## src/rtl/fir_pkg.sv

```systemverilog
// -----------------------------------------------------------------------------
// fir_pkg
// Shared constants, loader state encoding and arithmetic helpers for the
// reconfigurable FIR filter's coefficient-loading front end.
//   FIR_NUM_TAPS  coefficients per update (RAM addresses 0..FIR_NUM_TAPS-1)
//   FIR_COEFF_W   incoming coefficient width, two's complement
//   FIR_DATA_W    coefficient RAM write-data width
//   FIR_ADDR_W    coefficient RAM address width
//   FIR_DIV       12 MHz clock cycles per 600 kHz sample strobe
// -----------------------------------------------------------------------------
package fir_pkg;

    localparam int unsigned FIR_NUM_TAPS = 11;
    localparam int unsigned FIR_COEFF_W  = 9;
    localparam int unsigned FIR_DATA_W   = 16;
    localparam int unsigned FIR_ADDR_W   = 6;
    localparam int unsigned FIR_DIV      = 20;

    // Cycles the update flag is held after the last RAM write.
    localparam int unsigned FIR_HOLD_CYCLES = 2;

    // Loader state encoding.
    localparam logic [2:0] ST_COLLECT = 3'd0;
    localparam logic [2:0] ST_ARM     = 3'd1;
    localparam logic [2:0] ST_SETUP   = 3'd2;
    localparam logic [2:0] ST_WRITE   = 3'd3;
    localparam logic [2:0] ST_HOLD    = 3'd4;
    localparam logic [2:0] ST_DONE    = 3'd5;

    typedef enum logic [2:0] {
        StCollect = ST_COLLECT,
        StArm     = ST_ARM,
        StSetup   = ST_SETUP,
        StWrite   = ST_WRITE,
        StHold    = ST_HOLD,
        StDone    = ST_DONE
    } loaderState_t;

    // Replicate the coefficient sign bit up to the RAM data width; no saturation.
    function automatic logic [FIR_DATA_W-1:0] signExtend(input logic [FIR_COEFF_W-1:0] coeff);
        return {{(FIR_DATA_W - FIR_COEFF_W){coeff[FIR_COEFF_W-1]}}, coeff};
    endfunction

endpackage

```

## src/rtl/sample_en_gen.sv

```systemverilog
// -----------------------------------------------------------------------------
// sample_en_gen
// Free-running divider producing a one-cycle enable every DIV clock cycles.
// The first strobe appears DIV rising edges after reset release.
// Ports:
//   iClk12M    system clock
//   iRsn       asynchronous active-low reset
//   oEnSample  registered one-cycle strobe, period DIV
// -----------------------------------------------------------------------------
module sample_en_gen #(
    parameter int unsigned DIV = 20
) (
    input  logic iClk12M,
    input  logic iRsn,
    output logic oEnSample
);

    localparam int unsigned      CNT_W   = (DIV > 1) ? $clog2(DIV) : 1;
    localparam logic [CNT_W-1:0] CNT_MAX = CNT_W'(DIV - 1);

    logic [CNT_W-1:0] cntQ;

    always_ff @(posedge iClk12M or negedge iRsn) begin
        if (!iRsn) begin
            cntQ      <= '0;
            oEnSample <= 1'b0;
        end else if (cntQ == CNT_MAX) begin
            cntQ      <= '0;
            oEnSample <= 1'b1;
        end else begin
            cntQ      <= cntQ + 1'b1;
            oEnSample <= 1'b0;
        end
    end

endmodule

```

## src/rtl/fir_coeff_loader.sv

```systemverilog
// -----------------------------------------------------------------------------
// fir_coeff_loader
// Collects NUM_TAPS signed coefficients over a valid/ready handshake into a
// register buffer, then replays them into the filter's coefficient RAM port
// framed by the update flag. The replay starts on a sample strobe so that the
// whole update (flag setup, NUM_TAPS writes, flag hold, done) completes before
// the following strobe.
// Ports:
//   iClk12M           12 MHz system clock
//   iRsn              asynchronous active-low reset
//   iCoeffValid       coefficient word valid
//   iCoeff            signed coefficient word
//   oCoeffReady       loader accepts a word this cycle
//   oEnSample600k     one-cycle sample strobe, period DIV
//   oCoeffUpdateFlag  filter update-mode flag
//   oCsnRam           RAM chip select, active-low
//   oWrnRam           RAM write enable, active-low
//   oAddrRam          RAM address
//   oWtDtRam          RAM write data (sign-extended coefficient)
//   oBusy             high from the first accepted word until the update completes
//   oDone             one-cycle pulse when an update completes
// All outputs are registered.
// -----------------------------------------------------------------------------
module fir_coeff_loader
    import fir_pkg::*;
#(
    parameter int unsigned NUM_TAPS = FIR_NUM_TAPS,
    parameter int unsigned COEFF_W  = FIR_COEFF_W,
    parameter int unsigned DATA_W   = FIR_DATA_W,
    parameter int unsigned ADDR_W   = FIR_ADDR_W,
    parameter int unsigned DIV      = FIR_DIV
) (
    input  logic               iClk12M,
    input  logic               iRsn,
    input  logic               iCoeffValid,
    input  logic [COEFF_W-1:0] iCoeff,
    output logic               oCoeffReady,
    output logic               oEnSample600k,
    output logic               oCoeffUpdateFlag,
    output logic               oCsnRam,
    output logic               oWrnRam,
    output logic [ADDR_W-1:0]  oAddrRam,
    output logic [DATA_W-1:0]  oWtDtRam,
    output logic               oBusy,
    output logic               oDone
);

    // The update must fit between two strobes and every tap needs an address.
    if (DIV < NUM_TAPS + 4) begin : gDivCheck
        $error("DIV must be at least NUM_TAPS+4 so an update fits between strobes");
    end
    if (NUM_TAPS > (1 << ADDR_W)) begin : gAddrCheck
        $error("ADDR_W too narrow for NUM_TAPS");
    end

    localparam int unsigned     IDX_W     = (NUM_TAPS > 2) ? $clog2(NUM_TAPS) : 1;
    localparam logic [IDX_W-1:0] LAST_IDX  = IDX_W'(NUM_TAPS - 1);
    localparam logic [IDX_W-1:0] LAST_HOLD = IDX_W'(FIR_HOLD_CYCLES - 1);

    logic enSample;

    sample_en_gen #(
        .DIV(DIV)
    ) uSampleEnGen (
        .iClk12M  (iClk12M),
        .iRsn     (iRsn),
        .oEnSample(enSample)
    );

    assign oEnSample600k = enSample;

    loaderState_t       stateQ, stateD;
    // Shared index: buffer slot while collecting, write slot while writing,
    // hold-cycle count while holding.
    logic [IDX_W-1:0]   idxQ, idxD;
    logic [COEFF_W-1:0] coeffBuf [NUM_TAPS];
    logic               accept;

    logic               readyD;
    logic               flagD;
    logic               csnD;
    logic               wrnD;
    logic [ADDR_W-1:0]  addrD;
    logic [DATA_W-1:0]  dataD;
    logic               busyD;
    logic               doneD;

    // oCoeffReady is high exactly while collecting, so it doubles as the accept gate.
    assign accept = iCoeffValid & oCoeffReady;

    // Next-state logic.
    always_comb begin
        stateD = stateQ;
        idxD   = idxQ;
        unique case (stateQ)
            StCollect: begin
                if (accept) begin
                    if (idxQ == LAST_IDX) begin
                        stateD = StArm;
                        idxD   = '0;
                    end else begin
                        idxD = idxQ + 1'b1;
                    end
                end
            end
            StArm: begin
                // A strobe seen here means the next edge opens a fresh window.
                if (enSample) begin
                    stateD = StSetup;
                end
            end
            StSetup: begin
                stateD = StWrite;
                idxD   = '0;
            end
            StWrite: begin
                if (idxQ == LAST_IDX) begin
                    stateD = StHold;
                    idxD   = '0;
                end else begin
                    idxD = idxQ + 1'b1;
                end
            end
            StHold: begin
                if (idxQ == LAST_HOLD) begin
                    stateD = StDone;
                    idxD   = '0;
                end else begin
                    idxD = idxQ + 1'b1;
                end
            end
            StDone: begin
                stateD = StCollect;
                idxD   = '0;
            end
            default: begin
                stateD = StCollect;
                idxD   = '0;
            end
        endcase
    end

    // Output values are decoded from the next state so they can be registered
    // and still line up with the state they describe.
    always_comb begin
        readyD = (stateD == StCollect);
        flagD  = (stateD == StSetup) || (stateD == StWrite) || (stateD == StHold);
        csnD   = 1'b1;
        wrnD   = 1'b1;
        addrD  = '0;
        dataD  = '0;
        doneD  = (stateD == StDone);
        busyD  = (stateD == StCollect) ? (idxD != '0) : (stateD != StDone);
        if (stateD == StWrite) begin
            csnD  = 1'b0;
            wrnD  = 1'b0;
            addrD = ADDR_W'(idxD);
            dataD = signExtend(coeffBuf[idxD]);
        end
    end

    always_ff @(posedge iClk12M or negedge iRsn) begin
        if (!iRsn) begin
            stateQ           <= StCollect;
            idxQ             <= '0;
            oCoeffReady      <= 1'b1;
            oCoeffUpdateFlag <= 1'b0;
            oCsnRam          <= 1'b1;
            oWrnRam          <= 1'b1;
            oAddrRam         <= '0;
            oWtDtRam         <= '0;
            oBusy            <= 1'b0;
            oDone            <= 1'b0;
        end else begin
            stateQ           <= stateD;
            idxQ             <= idxD;
            oCoeffReady      <= readyD;
            oCoeffUpdateFlag <= flagD;
            oCsnRam          <= csnD;
            oWrnRam          <= wrnD;
            oAddrRam         <= addrD;
            oWtDtRam         <= dataD;
            oBusy            <= busyD;
            oDone            <= doneD;
        end
    end

    always_ff @(posedge iClk12M or negedge iRsn) begin
        if (!iRsn) begin
            for (int i = 0; i < int'(NUM_TAPS); i++) begin
                coeffBuf[i] <= '0;
            end
        end else if (accept) begin
            coeffBuf[idxQ] <= iCoeff;
        end
    end

endmodule
```

## config.mk

```make
export PLATFORM = ihp-sg13g2
export DESIGN_NAME = fir_coeff_loader
export DESIGN_NICKNAME = d
export VERILOG_FILES = /design/src/rtl/fir_pkg.sv /design/src/rtl/sample_en_gen.sv /design/src/rtl/fir_coeff_loader.sv
export SDC_FILE = /design/constraint.sdc
export NUM_CORES = 1
export LEC_CHECK = 0
export BUFFER_PORTS_ARGS = -buffer_cell sg13g2_buf_2
export CORE_UTILIZATION = 64
export DETAILED_ROUTE_END_ITERATION = 6
export HOLD_SLACK_MARGIN = 0.03
export PLACE_DENSITY = 0.87
export SLEW_MARGIN = 10
export SYNTH_ARGS = -nofsm -noshare
export SYNTH_HDL_FRONTEND = slang
export SYNTH_SLANG_ARGS = --single-unit
```

## constraint.sdc

```tcl
create_clock -name iClk12M -period 4.3 [get_ports iClk12M]
set_input_delay 0.645 -clock iClk12M [delete_from_list [all_inputs] [get_ports iClk12M]]
set_output_delay 0.645 -clock iClk12M [all_outputs]
set_load 0.01 [all_outputs]
```

# Word-level counts from Yosys, hierarchy flattened
# Cells that the tools add are included.
dict set report totals {
  register_bits 139
  inputBits 12
  output_inout_bits 29
}
dict set report classes {
  n_addsub 2
  magnitude_cmp 3
  n_eq_ne 12
  n_mux 22
  bitwise_logic 3
  n_reduce_logical 6
}
# cell n
set ops {}
lappend ops {{99-bit bitwise mux} 1}
lappend ops {{9-bit binary-select mux with 4-bit select} 1}
lappend ops {{9-bit demux with 4-bit select} 1}
lappend ops {{9-bit two-way mux} 3}
lappend ops {{16-bit two-way mux} 1}
lappend ops {{4-bit two-way mux} 4}
lappend ops {{4-bit one-hot mux with 4 select lines} 1}
lappend ops {{3-bit two-way mux} 5}
lappend ops {{3-bit one-hot mux with 5 select lines} 1}
lappend ops {{3-bit by 2-bit == test with 1-bit output (second input constant)} 4}
lappend ops {{5-bit greater-or-equal comparator (second input constant)} 2}
lappend ops {{4-bit inverter with 5-bit output} 2}
lappend ops {{3-bit == test (second input constant)} 3}
lappend ops {{3-bit logical NOT} 2}
lappend ops {{5-bit by 1-bit adder with 5-bit output (second input constant)} 1}
lappend ops {{5-bit == test (second input constant)} 1}
lappend ops {{5-bit by 1-bit < comparator with 1-bit output (second input constant)} 1}
lappend ops {{5-bit two-way mux} 1}
lappend ops {{4-bit by 1-bit adder with 4-bit output (second input constant)} 1}
lappend ops {{4-bit by 1-bit == test with 1-bit output (second input constant)} 1}
lappend ops {{4-bit == test (second input constant)} 1}
lappend ops {{4-bit nonzero test} 1}
lappend ops {{3-bit by 1-bit == test with 1-bit output (second input constant)} 1}
lappend ops {{1-bit two-way mux} 3}
lappend ops {{other kinds (4)} 5}

# Longest topological paths before layout
dict set report logic_depth {
  depth_word 9
  ltp_mapped 10
  mapped_depth_nobuf 7
}

# Modules after synthesis
# A second synthesis with hierarchy kept.
dict set report unflattened {
  hier_cells 455
  hier_area_um2 11054.4
}
# module n_inst cells_each area_each_um2 seq_area_each_um2
set by_module_without_submodules {}
lappend by_module_without_submodules {fir_coeff_loader 1 433 10589.9 6074.6}
lappend by_module_without_submodules {sample_en_gen 1 22 464.5 293.9}

# Least setup slack after synthesis
# No wires, ideal clock.
dict set report synth_path {
  path_type {input -> register}
  start {input port iCoeffValid}
  end {register oWtDtRam[2]}
  setup_time_ns 0.128
  t_arrival_ns 1.654
  setup_slack_ns 2.518
  cell_stages 9
  n_path_buf 2
  path_cell_list {nor2b_2 o21ai_1 a21oi_1 mux2_1 buf_1 buf_4 mux4_1 a22oi_1 nand3_1}
}
dict set report synth_via {
  elab_chain_len 8
  word_cells_on_any_way 11
  classes_between {eq/ne: 1; mux: 8; bitwise: 2}
}
# item line
set synth_lines {}
lappend synth_lines {{start, declared} fir_coeff_loader.sv:35} ;# input logic iCoeffValid,
lappend synth_lines {{1-bit bitwise AND (*)} fir_coeff_loader.sv:89} ;# assign accept = iCoeffValid & oCoeffReady;
lappend synth_lines {{4-bit two-way mux} fir_coeff_loader.sv:97} ;# if (accept) begin
lappend synth_lines {{4-bit one-hot mux with 4 select lines} fir_coeff_loader.sv:95} ;# unique case (stateQ)
lappend synth_lines {{4-bit inverter with 5-bit output (implied by the code)} fir_coeff_loader.sv:158} ;# dataD = signExtend(coeffBuf[idxD]);
lappend synth_lines {{9-bit binary-select mux with 4-bit select} fir_coeff_loader.sv:158}
lappend synth_lines {{9-bit two-way mux (implied by the code) (2 in a row)} fir_coeff_loader.sv:158}
lappend synth_lines {{16-bit two-way mux (*)} fir_coeff_loader.sv:154} ;# if (stateD == StWrite) begin
lappend synth_lines {{named net dataD[2]} fir_coeff_loader.sv:84} ;# logic [DATA_W-1:0] dataD;
lappend synth_lines {{end signal, assigned} fir_coeff_loader.sv:182} ;# oWtDtRam <= dataD;
lappend synth_lines {{end, declared} fir_coeff_loader.sv:43} ;# output logic [DATA_W-1:0] oWtDtRam,
# Mark *: on every way through the listed nets, which the timed path passes. The rest lies on a longest branch. The select of a mux whose other input is x is not followed.
# A chain may end at the register's enable or synchronous reset.

# Worst setup path after layout
dict set report layout_path {
  start {register stateQ[2]}
  end {register oWtDtRam[1]}
}
dict set report layout_via {
  elab_chain_len 7
  word_cells_on_any_way 18
  classes_between {eq/ne: 5; mux: 11; bitwise: 1; reduce/logical: 1}
}
# item line
set layout_lines {}
lappend layout_lines {{start, declared} fir_coeff_loader.sv:72} ;# loaderState_t stateQ, stateD;
lappend layout_lines {{start signal, assigned} fir_coeff_loader.sv:164} ;# stateQ <= StCollect;
lappend layout_lines {{start signal, assigned} fir_coeff_loader.sv:175} ;# stateQ <= stateD;
lappend layout_lines {{3-bit == test, or another cell as far along} fir_coeff_loader.sv:95}
lappend layout_lines {{4-bit one-hot mux with 4 select lines} fir_coeff_loader.sv:95}
lappend layout_lines {{4-bit inverter with 5-bit output (implied by the code)} fir_coeff_loader.sv:158}
lappend layout_lines {{9-bit binary-select mux with 4-bit select} fir_coeff_loader.sv:158}
lappend layout_lines {{9-bit two-way mux (implied by the code) (2 in a row)} fir_coeff_loader.sv:158}
lappend layout_lines {{16-bit two-way mux (*)} fir_coeff_loader.sv:154}
lappend layout_lines {{named net dataD[1]} fir_coeff_loader.sv:84}
# Marked as above.

==> metrics.cfg <==
[setup_path]
critPathKind=flip-flop to flip-flop
crit_fanout=8
crit_top_cell=buf_1
cpPeakStageDelay_ns=0.41
worstPathRequired_ns=4.59
path_cells=buf_1, buf_1, nor2_1, a22oi_1, nand2_1, mux2_1, buf_1, mux4_1, a22oi_1, nand3_1
end_kind=flip-flop
worstPathArrival_ns=2.41
start_kind=flip-flop
critPathSlowestCell=buf_1

[route]
dr_total_vias=4131
metal3RoutedLength_um=8820
vias_per_cell=7.29
drt-initial-drc-count=494
drcViolationCount=0
finalWirelength_um=20100
wl_per_cell_um=35.4
dr.max_layer_used=Metal5
ant_nets=0
wl_metal2_um=9630
wl_metal4_um=1580
first_pass_iters=4

[die]
die_w_um=167
rows=34
fp.dieH_um=167
start_util_pct=65.8
fp.coreArea_um2=16800
pin_count=41
tapCellCount=0
fp.dieArea_um2=27700

[clock_tree]
cts_root_buf=buf_4
worstSkewPairLatency_ns=0.43
post-cts-setup-buffers=0
path_clk_slew_ns=0.04
hold_buffers=0
clock_sinks=130
cts_resized=0
h-tree-depth=5
cts-buffers-inserted=49
cts_tree=built
clk_path_buf_depth=3

[sta]
fin_crit_sh_pct=49.3
worst_pin_slew_ns=0.649
min_period_ns=2.12
maxClockFrequency_mhz=472
setup_viol=0
setup_tns_ns=0
drv_slew=0
hold_viol_final=0
maxSlewHeadroom_pct=74.1
rsz0062_at_grt=no
fanout_violations=1
clock_skew_ns=0.00919

[synthesis]
ys.flop_type=dfrbpq_1
yosysTopAreaCellShare_pct=57.5
synth_top_area_cell=dfrbpq_1
synthCells=468
seq_area_frac_synth_pct=57.5
synth_seq_cells=130
synth.avg_cell_area_um2=23.7
netlist_area_um2=11100
yosys_warnings=1
synth_area_leaders=dfrbpq_1 57%, mux2_1 18%, mux4_1 6.2%
synth_cell_types=35

[power_and_ir_drop]
power_density_nw_per_um2=374
power.leakage_nw=386
irDropWorstVdd_uv=2730

[placed_design]
port_buffers=38
place_congestion=0.554
hpwl_um=13900
post-place-cells=516

[final_layout]
fillers=656
drive_above_1_share_pct=17.1
fin_cells=567
n_antenna_cell=0
final_core_util_pct=72.3
nNetsFinal=579
area_growth_pct=9.94

[global_routing]
grt_pass1_vias=4272
grt_pass1_wl_um=31200
antenna_found_initial=0
grt_max_degree=17
grt_overflow=0
grtUsageTotal_pct=10.0

[min_path]
hp-class=flip-flop to flip-flop

[outcome]
outcome=complete, but fails checks
violations=fanout limit

[flow_run]
cap_violations=0

==> path summary, 6_finish.rpt <==
path	from	endpoint	slack [ns]	depth (start not counted)
worst min-delay path	uSampleEnGen.cntQ[0]	uSampleEnGen.cntQ[0]	0.28	1
worst min register to register	uSampleEnGen.cntQ[0]	uSampleEnGen.cntQ[0]	0.28	1
worst max-delay path	stateQ[2]	oWtDtRam[1]	2.18	10
worst max register to register	stateQ[2]	oWtDtRam[1]	2.18	10
max in group asynchronous	iRsn	oWtDtRam[14]	2.77	6
min in group asynchronous	iRsn	coeffBuf[75]	0.44	1
==> cell usage in the layout, fill, tap and decap left out, types with 2 or more instances in the layout <==
cell type	count
nand2b_2	2
xor2_1	2
nand3_1	26
nor2_1	17
o21ai_1	13
nor2b_2	3
nor3_1	4
dfrbpq_1	130
a221oi_1	3
nand2_1	21
buf_4	33
buf_8	16
a22oi_1	12
mux2_1	111
tielo	2
inv_1	12
nor4_1	3
buf_2	38
a21oi_1	10
and2_1	4
mux4_1	18
nand3b_1	2
nand2b_1	10
a21o_1	5
nor2_2	2
buf_1	60
==> where the power goes <==
| group | switching (mW) | internal [mW] | total [mW] |
|---|---|---|---|
| registers | 0.199 | 2.36 | 2.56 |
| clock network | 0.340 | 0.553 | 0.894 |
| logic | 0.489 | 0.618 | 1.11 |
| total | 1.03 | 3.53 | 4.56 |
==> metal layers <==
layer   vias up  global-route usage, %
Metal2     1952                   25.7
Metal1     1974                      -
Metal3      201                   14.8
Metal5        -                      0
Metal4        4                  0.999
==> area by class of cell <==
cell class	count	area (um^2)	share of cell area, %
Inverter	10	54.4	0.447
Tie cell	2	14.5	0.119
Timing Repair Buffer	98	780	6.40
Clock inverter	2	10.9	0.0894
Clock buffer	49	856	7.03
Sequential cell	130	6370	52.3
Multi-Input combinational cell	276	4100	33.6
==> Yosys cell counts (2+ instances only) <==
master,count
nor4_1,3
buf_2,6
nand2b_2,2
and2_1,4
dfrbpq_1,130
inv_1,10
nand2b_1,10
a22oi_1,12
a21oi_1,10
a221oi_1,3
buf_1,33
nand3_1,26
nor2_2,2
xor2_1,2
a21o_1,5
nand3b_1,2
mux4_1,18
nand2_1,21
nor2_1,17
buf_8,6
buf_4,5
nor3_1,4
mux2_1,111
o21ai_1,13
nor2b_2,3
==> flip-flops by register name (all words and copies together), names as in the netlist <==
signal                  cells
uSampleEnGen.cntQ           5
oWtDtRam                    9
oDone                       1
oAddrRam                    4
idxQ                        4
coeffBuf                   99
oWrnRam                     1
uSampleEnGen.oEnSample      1
oBusy                       1
oCoeffReady                 1
oCoeffUpdateFlag            1
stateQ                      3
==> critical path, delay by kind of cell, from the launching register on <==
kind                   cells  cell delay (ns)
AO/OA/AOI/OAI              2             0.19
buffers and inverters      3             0.71
flip-flops                 1             0.19
multiplexers               2             0.60
AND/OR/NAND/NOR            3             0.29
==> kinds of logic (layout without fill, tap and decap cells) <==
group | count (synthesis) | in the layout | share of synthesized area [%]
AOI/OAI and AO/OA | 44 | 44 | 4.16
other | 1 | 2 | 0.0655
DFF | 130 | 130 | 57.5
xor gates and xnor gates | 3 | 3 | 0.393
buffers and inverters | 61 | 159 | 5.49
and+or+nand+nor | 100 | 100 | 8.06
muxes | 129 | 129 | 24.4
==> stage by stage <==
| step | power, mW | hold slack (ns) | setup slack, ns | instance area, um^2 |
|---|---|---|---|---|
| floorplan | 3.40 | 0.259 | 2.52 | 11100 |
| global placement | 3.60 | 0.269 | 2.02 | 11300 |
| detailed placement | 3.65 | 0.276 | 1.96 | 11300 |
| CTS | 4.55 | 0.287 | 2.24 | 12200 |
| global route | 4.75 | 0.303 | 2.07 | 12200 |
| finish | 4.56 | 0.281 | 2.18 | 12200 |
Note: power is estimated with default switching activity, not from simulation.
